<file path="src/rtl/hex_code_scroller.sv">
// Pulse-pattern symbol decoder feeding a scrolling multi-digit 7-seg display.
// Flags invalid codes for a hold time and blanks the display after idle timeout.
module hex_code_scroller #(
  parameter int NUM_DIGITS   = 4,
  parameter int CODE_W       = 8,
  parameter int IDLE_TIMEOUT = 50_000_000,
  parameter int ERR_HOLD     = 25_000_000
) (
  input  logic                    clk,
  input  logic                    rst_n,
  input  logic [CODE_W-1:0]       code,
  input  logic                    code_valid,
  input  logic                    clear,
  output logic [7*NUM_DIGITS-1:0] hex_out,
  output logic [3:0]              digit_count,
  output logic                    err,
  output logic                    busy
);

  localparam int KRAW = (CODE_W - 1) / 2;
  localparam int KMAX = (KRAW > 15) ? 15 : KRAW;
  localparam int IW   = $clog2(IDLE_TIMEOUT);
  localparam int EW   = $clog2(ERR_HOLD + 1);

  localparam logic [7*NUM_DIGITS-1:0] BLANKS = {NUM_DIGITS{7'h7F}};
  localparam logic [3:0]    CNT_MAX  = 4'(NUM_DIGITS);
  localparam logic [IW-1:0] IDLE_END = IW'(IDLE_TIMEOUT - 1);
  localparam logic [EW-1:0] ERR_LOAD = EW'(ERR_HOLD - 1);

  typedef enum logic {
    EMPTY,
    SHOW
  } state_t;

  state_t                  state_q, state_n;
  logic [7*NUM_DIGITS-1:0] hex_q, hex_n;
  logic [3:0]              cnt_q, cnt_n;
  logic [IW-1:0]           idle_q, idle_n;
  logic [EW-1:0]           errc_q, errc_n;
  logic                    err_q, err_n;

  logic                    dec_ok;
  logic [3:0]              dec_val;

  // Valid shape: 1 followed by k "01" pairs, rest zero; k = symbol value.
  always_comb begin
    logic [CODE_W-1:0] pat;
    dec_ok  = 1'b0;
    dec_val = '0;
    for (int k = 0; k <= KMAX; k++) begin
      pat = '0;
      for (int j = 0; j < CODE_W; j++) begin
        if (j <= 2 * k && (j % 2) == 0) begin
          pat[CODE_W-1-j] = 1'b1;
        end
      end
      if (code == pat) begin
        dec_ok  = 1'b1;
        dec_val = 4'(k);
      end
    end
  end

  function automatic logic [6:0] glyph(input logic [3:0] v);
    logic [6:0] g;
    case (v)
      4'h0: g = 7'h40;
      4'h1: g = 7'h79;
      4'h2: g = 7'h24;
      4'h3: g = 7'h30;
      4'h4: g = 7'h19;
      4'h5: g = 7'h12;
      4'h6: g = 7'h02;
      4'h7: g = 7'h78;
      4'h8: g = 7'h00;
      4'h9: g = 7'h10;
      4'hA: g = 7'h08;
      4'hB: g = 7'h03;
      4'hC: g = 7'h46;
      4'hD: g = 7'h21;
      4'hE: g = 7'h06;
      default: g = 7'h0E;
    endcase
    return g;
  endfunction

  always_comb begin
    state_n = state_q;
    hex_n   = hex_q;
    cnt_n   = cnt_q;
    idle_n  = idle_q;
    err_n   = err_q;
    errc_n  = errc_q;

    if (err_q) begin
      if (errc_q == '0) begin
        err_n = 1'b0;
      end else begin
        errc_n = errc_q - 1'b1;
      end
    end

    if (clear) begin
      state_n = EMPTY;
      hex_n   = BLANKS;
      cnt_n   = '0;
      idle_n  = '0;
      err_n   = 1'b0;
      errc_n  = '0;
    end else if (code_valid) begin
      idle_n = '0;
      if (dec_ok) begin
        for (int i = NUM_DIGITS - 1; i > 0; i--) begin
          hex_n[7*i +: 7] = hex_q[7*(i-1) +: 7];
        end
        hex_n[6:0] = glyph(dec_val);
        cnt_n      = (cnt_q >= CNT_MAX) ? CNT_MAX : cnt_q + 1'b1;
        state_n    = SHOW;
      end else begin
        err_n  = 1'b1;
        errc_n = ERR_LOAD;
      end
    end else if (state_q == SHOW) begin
      if (idle_q == IDLE_END) begin
        state_n = EMPTY;
        hex_n   = BLANKS;
        cnt_n   = '0;
        idle_n  = '0;
      end else begin
        idle_n = idle_q + 1'b1;
      end
    end
  end

  always_ff @(posedge clk or negedge rst_n) begin
    if (!rst_n) begin
      state_q <= EMPTY;
      hex_q   <= BLANKS;
      cnt_q   <= '0;
      idle_q  <= '0;
      err_q   <= 1'b0;
      errc_q  <= '0;
    end else begin
      state_q <= state_n;
      hex_q   <= hex_n;
      cnt_q   <= cnt_n;
      idle_q  <= idle_n;
      err_q   <= err_n;
      errc_q  <= errc_n;
    end
  end

  assign hex_out     = hex_q;
  assign digit_count = cnt_q;
  assign err         = err_q;
  assign busy        = (state_q == SHOW);

endmodule
</file>
<file path="config.mk">
export PLATFORM = asap7
export DESIGN_NAME = hex_code_scroller
export DESIGN_NICKNAME = d
export VERILOG_FILES = /design/src/rtl/hex_code_scroller.sv
export SDC_FILE = /design/constraint.sdc
export NUM_CORES = 1
export LEC_CHECK = 0
export ABC_AREA = 1
export BUFFER_PORTS_ARGS = -buffer_cell BUFx4_ASAP7_75t_R
export CORE_MARGIN = 2.5
export CORE_UTILIZATION = 63
export CORNER = TC
export DETAILED_ROUTE_END_ITERATION = 10
export GPL_ROUTABILITY_DRIVEN = 1
export PLACE_DENSITY_LB_ADDON = 0.12
export RECOVER_POWER = 25
export SLEW_MARGIN = 20
export SYNTH_ARGS = -nofsm -noshare
export SYNTH_HDL_FRONTEND = slang
export SYNTH_SLANG_ARGS = --single-unit
</file>
<file path="constraint.sdc">
# times in ps, capacitances in fF
create_clock -name clk -period 537 [get_ports clk]
set_input_delay 26.85 -clock clk [delete_from_list [all_inputs] [get_ports clk]]
set_output_delay 26.85 -clock clk [all_outputs]
set_load 10 [all_outputs]
</file>
==> qor.yml, run 1 <==
run_status:
  outcome: "finished, violations left"
  violations: "max-slew violations"
grt:
  grt_max_degree: 81
  grt_pass1_wl_mm: 2.219
  grt_overflow_total: 0
  grt_usage_pct: 6.340
  first_global_vias: 4786
synth:
  synthTopCellsByArea: "DFFASRHQNx1 (40%), NAND2x1 (12%), OAI21x1 (7.5%)"
  ys.flop_type: "DFFASRHQNx1"
  ys_types: 27
  synth_top_cell_by_area: "DFFASRHQNx1"
  yosysMostFrequentCell: "NAND2x1"
  seq_area_frac_synth_pct: 39.98
  synthTopCellsByCount: "NAND2x1 (102), DFFASRHQNx1 (80), INVx1 (73), NOR2x1 (52), OAI21x1 (49)"
  netlist_instances: 571
  async_flop_share_pct: 100.0
  syn-cell-area_um2: 75.85
  avgSynthCellArea_um2: 0.1328
  synth.top_cell.area_share_pct: 39.98
  yosys_warnings: 1
  ys_ff_latch: 80
detailed_routing:
  highest_layer: "M5"
  route.detailed.drc: 0
  postRouteAntennaNets: 0
  m2_length_um: 457
  m3_length_um: 700
  wirelength_mm: 1.344
  vias_per_cell: 6.604
  dr.pass1.iters: 4
  vias: 5072
  drt-initial-drc-count: 118
  wl_m4_um: 162
  wire_per_inst_um: 1.750
finish:
  final_area_um2: 85.79
  final_layout_size_suffix_gt1_share_pct: 18.41
  nets: 700
  final_cell_count_no_fill: 768
  fillers: 618
  diodes: 0
  area_delta_synth_final_pct: 13.11
  utilization_pct: 74.69
timing:
  hold_violations: 0
  relSlewSlack_pct: -24.84
  finalSetupViolations: 0
  tightest_slew_ps: 399.5
  final_max_slew_viol_count: 81
  min_period_ps: 389.1
  max_freq_mhz: 2570
  fin_ws_ps: 147.9
  worst_hold_slack_ps: 10.81
  finalClockSkew_ps: 4.223
  post-route-period-util_pct: 72.45
  rsz0062_at_grt: "no"
  tns_ps: 0
floorplan:
  die-area_um2: 255.1
  ios: 46
  die_x_um: 15.97
  coreArea_um2: 114.9
  rows: 39
  start_util_pct: 66.03
  die_y_um: 15.97
setup_path:
  reg2regPathDepth: 9
  end_kind: "register"
  r2r_start: "idle_q[14]"
  crit_path_max_fanout: 29
  reg2reg_slack_ps: 148
  worstPathRequired_ps: 580
  arrival_ps: 432
  worstSetupStartpointType: "register"
  critPathKind: "register to register"
  rr_endpoint: "hex_out[11]"
power_and_ir_drop:
  pwr-share-clk_pct: 26.2
  p_int_uw: 231.8
  power.density_mw_per_mm2: 4631
  leakagePower_nw: 54.93
  power_uw: 397.3
  pwr-share-comb_pct: 36.5
  swShare_pct: 41.64
  p_sw_uw: 165.5
  power_frac_seq_pct: 37.3
  peakVddDrop_mv: 1.985
placed_design:
  placed_area_um2: 84.13
  post-dp-hpwl_mm: 1.024
  io_buffers: 44
  dpl_worst_slack_ps: 145.3
  gp_congestion: 0.5477
  place_inst: 752
clocking:
  post-cts-setup-buffers: 0
  cts_tree: "built"
  cts_max_path_buffers: 2
  clock_sinks: 80
  cts.repair.resized: 0
  cts_buffers: 9
  cts_root_buf: "BUFx4"
  clock_latency_ps: 63
  h-tree-depth: 3
  clkSlewWorstSetupHoldPaths_ps: 22
min_path:
  hold_path.class: "input pin to register"
  hold_depth: 3
  min_from: "code_valid"
  hold_end: "busy"
flow_run:
  maxCapViolCount: 0
[cell families after synthesis]
logic type / Yosys count / share of synthesized area, %
AOI/OAI and AO/OA: 111 / 16.57
xor gates and xnor gates: 5 / 1.057
buffers and inverters: 96 / 7.151
DFF: 80 / 39.98
other: 2 / 0.1153
and+or+nand+nor: 277 / 35.12
[flip-flops by register name, indices dropped and copies added (netlist names)]
signal       flops
digit_count      3
hex_out         24
busy             1
idle_q          26
errc_q          25
err              1
[worst max path at each step]
stage / start / to / slack (ps) / cells past startpoint
after floorplan: err / errc_q[6] / 222 / 6
after CTS: idle_q[12] / hex_out[27] / 149 / 9
after global placement: clear / hex_out[10] / 152 / 9
after detailed placement: clear / hex_out[11] / 145 / 9
final: idle_q[14] / hex_out[11] / 148 / 9
after global routing: idle_q[12] / hex_out[12] / 131 / 9
[layout make-up]
type                    instances  area [um^2]  area share (%)
multi-input cells             393        40.01           46.63
flip-flops and latches         80        30.33           35.35
well taps                      78        2.274           2.651
clock buffers                  13        1.473           1.717
inverters                      74        3.251           3.790
tie cells                      81        3.543           4.130
repair buffers                 49        4.913           5.727
[worst max-delay path, stage by stage, from the launching register on]
cell,delay (ps)
DFFASRHQNx1,74
NOR2x1,33
NAND2x2,28
NOR2x1,18
NAND2x1,20
OAI21x1,23
NAND2x2,71
BUFx6f,61
NAND2x1,20
OAI21x1,11
[layer usage]
metal	up-vias	GRT usage, %
M1	1967	-
M2	2785	13.02
M3	285	13.27
M4	35	2.927
M5	0	1.557
M6	0	0
M7	-	0
[power by group through the flow]
stage	sequential (mW)	clock, mW	combinational [mW]
5_1_grt	0.149	0.111	0.151
2_1_floorplan	0.150	0	0.119
3_5_place_dp	0.152	0	0.146
4_1_cts	0.148	0.105	0.146
3_3_place_gp	0.151	0	0.144
6_report	0.148	0.104	0.145
[cells in the final DEF (no fill, tap or decap)]
| cell | instances |
|---|---|
| AND2x2 | 23 |
| AND3x1 | 47 |
| AND3x2 | 1 |
| AND4x1 | 8 |
| AO21x1 | 12 |
| AOI211x1 | 2 |
| AOI21x1 | 35 |
| AOI22x1 | 1 |
| BUFx10 | 2 |
| BUFx2 | 6 |
| BUFx3 | 1 |
| BUFx4 | 52 |
| BUFx6f | 1 |
| DFFASRHQNx1 | 80 |
| INVx1 | 73 |
| INVx2 | 1 |
| NAND2x1 | 102 |
| NAND2x2 | 13 |
| NAND3x1 | 12 |
| NOR2x1 | 52 |
| NOR2x2 | 6 |
| NOR3x1 | 4 |
| OA21x2 | 12 |
| OAI21x1 | 49 |
| OR2x2 | 4 |
| OR3x1 | 5 |
| TIEHIx1 | 80 |
| TIELOx1 | 1 |
| XOR2x2 | 5 |
[repair_timing]
action,4_1_cts,5_1_grt
endpoints found under the setup margin,0,0
hold buffers,2,1
hold endpoints to repair,13,2
(Power assumes the default switching activity.)
==> inputs of run 2 (changes only) <==
CORE_UTILIZATION = 61   (was 63)
clock period = 375 ps   (was 537 ps; I/O delays follow)
==> run 2 against run 1 <==
The run still ends with max-slew violations unresolved. Combinational power up 46%. First-iteration DRC count down 14%. Hold slack worse by 8.2 ps. Critical path depth down 1. Wire length up 3.4%. Clock power up 52%. Via count down 0.32%. Sequential power up 43%. Critical endpoint is now errc_q[12].
==> qor.yml, run 2 (synthesis results as in run 1) <==
clocking:
  cts_root_buf: "BUFx4"
  clkSlewWorstSetupHoldPaths_ps: 24  # +2 ps
  post-cts-setup-buffers: 0  # unchanged
  cts_tree: "built"
  cts_buffers: 9  # unchanged
  clock_latency_ps: 64  # about the same
  h-tree-depth: 3  # unchanged
  cts_max_path_buffers: 2  # unchanged
  clock_sinks: 80  # unchanged
detailed_routing:
  postRouteAntennaNets: 0  # unchanged
  m3_length_um: 739  # +5.6%
  route.detailed.drc: 0  # unchanged
  wirelength_mm: 1.390  # +3.4%
  vias: 5056  # -0.32%
  wire_per_inst_um: 1.780  # +1.7%
  wl_m4_um: 143  # -12%
  m2_length_um: 485  # +6.1%
  drt-initial-drc-count: 101  # -14%
  dr.pass1.iters: 4  # unchanged
  vias_per_cell: 6.474  # -2.0%
power_and_ir_drop:
  leakagePower_nw: 56.27  # +2.5%
  power_uw: 581.9  # +46%
  p_sw_uw: 245.0  # +48%
  pwr-share-comb_pct: 36.5  # about the same
  peakVddDrop_mv: 3.391  # +71%
  power.density_mw_per_mm2: 6696  # +45%
  power_frac_seq_pct: 36.4  # -0.9 points
  swShare_pct: 42.10  # +0.46 points
  p_int_uw: 336.8  # +45%
  pwr-share-clk_pct: 27.1  # +0.9 points
flow_run:
  maxCapViolCount: 0  # unchanged
finish:
  multi_input_area_um2: 40.01  # unchanged
  area_delta_synth_final_pct: 14.57
  nets: 709  # +1.3%
  diodes: 0  # unchanged
  seq_area_um2: 30.33  # unchanged
  largest_reg_flops: 26  # unchanged
  regMostFlops: "idle_q"
  final_area_um2: 86.90  # +1.3%
  final_layout_size_suffix_gt1_share_pct: 19.69  # +1.3 points
  fillers: 645  # +4.4%
  layout_commonest_cell: "NAND2x1"
  final_cell_mix: "NAND2x1 (102), DFFASRHQNx1 (80), TIEHIx1 (80)"
grt:
  grt_max_degree: 81  # unchanged
  grt_pass1_wl_mm: 2.278  # +2.7%
  grt_overflow_total: 0  # unchanged
  grt_usage_pct: 6.477  # +0.14 points
  first_global_vias: 4796  # +0.21%
floorplan:
  rows: 40  # +2.6%
  die_x_um: 16.15  # +1.1%
  start_util_pct: 63.44  # -2.6 points
  coreArea_um2: 119.6  # +4.1%
  die_y_um: 16.15  # +1.1%
  die-area_um2: 260.8  # +2.2%
  ios: 46  # unchanged
setup_path:
  r2r_start: "errc_q[8]"
  end_kind: "register"
  critPathLaunch: "errc_q[8]"
  worstPathRequired_ps: 420  # -161 ps
  crit_path_max_fanout: 10  # -66%
  endpoint: "errc_q[12]"
  rr_endpoint: "errc_q[12]"
  critPathKind: "register to register"
  arrival_ps: 384  # -48 ps
  reg2regPathDepth: 8  # -1
  reg2reg_slack_ps: 36  # -112 ps
  worstSetupStartpointType: "register"
timing:
  max_freq_mhz: 2946  # +15%
  finalSetupViolations: 0  # unchanged
  rsz0062_at_grt: "no"
  post-route-period-util_pct: 90.52  # +18 points
  hold_violations: 0  # unchanged
  min_period_ps: 339.5  # -49.63 ps
  tns_ps: 0  # unchanged
  finalClockSkew_ps: 4.447  # +0.2241 ps
  fin_ws_ps: 35.55  # -112.4 ps
  final_max_slew_viol_count: 81  # unchanged
  tightest_slew_ps: 437.4  # +37.89 ps
  relSlewSlack_pct: -36.68  # -12 points
run_status:
  outcome: "finished, violations left"
  violations: "max-slew violations"
placed_design:
  dpl_worst_slack_ps: 34.60  # -110.7 ps
  io_buffers: 44  # unchanged
  placed_area_um2: 85.09  # +1.1%
  gp_congestion: 0.5234  # -4.4%
  post-dp-hpwl_mm: 1.071  # +4.6%
min_path:
  hold_path.class: "input pin to register"
==> run 2: changes by cell type in the layout (fill, tap and decap cells not counted), sizes merged <==
cell  change
BUF       +9
INV       +2
==> run 2: metrics by stage <==
step / std cells / utilization [%] / hold slack, ps
after global routing: 781 / 72.68 / 1.408
after floorplan: 650 / - / -7.918
after CTS: 781 / 72.71 / 0.09689
final: 781 / 72.68 / 2.612
after detailed placement: 763 / 71.17 / 58.68
after global placement: 763 / 71.17 / 58.10
==> run 2: timing repair <==
item,CTS,global route
endpoints found under the hold margin,30,0
resized for setup,0,0
endpoints found under the setup margin,0,0
hold buffers,3,0
==> run 2: final cells by class <==
| type | instances | area share [%] |
|---|---|---|
| Multi-Input combinational cell | 393 | 46.04 |
| Sequential cell | 80 | 34.90 |
| Timing Repair Buffer | 58 | 6.695 |
| Tie cell | 81 | 4.077 |
| Inverter | 74 | 3.742 |
| Tap cell | 80 | 2.685 |
| Clock buffer | 13 | 1.695 |
| Clock inverter | 2 | 0.1678 |
==> run 2: worst min path at each step <==
stage / from / endpoint / slack, ps / depth (start not counted)
final: code_valid / busy / 3 / 3
after global routing: code[1] / hex_out[2] / 1 / 4
after CTS: code_valid / busy / 0.1 / 3
after detailed placement: code[1] / hex_out[2] / 59 / 3
after global placement: code[1] / hex_out[2] / 58 / 3
after floorplan: rst_n / hex_out[10] / -8 / 0
==> run 2: routing by layer <==
| metal | vias up | part of all wire, % | track usage (%) |
|---|---|---|---|
| M3 | 252 | 53 | 13.84 |
| M5 | 0 | 1.5 | 1.258 |
| M6 | 0 | 0 | 0 |
| M4 | 39 | 10 | 2.741 |
| M7 | - | 0 | 0 |
| M1 | 1987 | - | - |
| M2 | 2778 | 35 | 13.49 |
==> run 2: power by group through the flow <==
| stage | Sequential [mW] | Clock [mW] | Combinational (mW) |
|---|---|---|---|
| 3_5_place_dp | 0.217 | 0 | 0.213 |
| 2_1_floorplan | 0.215 | 0 | 0.170 |
| 5_1_grt | 0.213 | 0.167 | 0.221 |
| 4_1_cts | 0.212 | 0.159 | 0.214 |
| 6_report | 0.212 | 0.158 | 0.212 |
| 3_3_place_gp | 0.217 | 0 | 0.211 |
==> run 2: worst max-delay path, stage by stage (launching register included) <==
cell	delay, ps
DFFASRHQNx1	84
NAND2x2	30
NOR2x2	24
NAND2x1	25
NOR2x2	18
AOI21x1	52
BUFx3	47
AOI21x1	18
AOI21x1	16
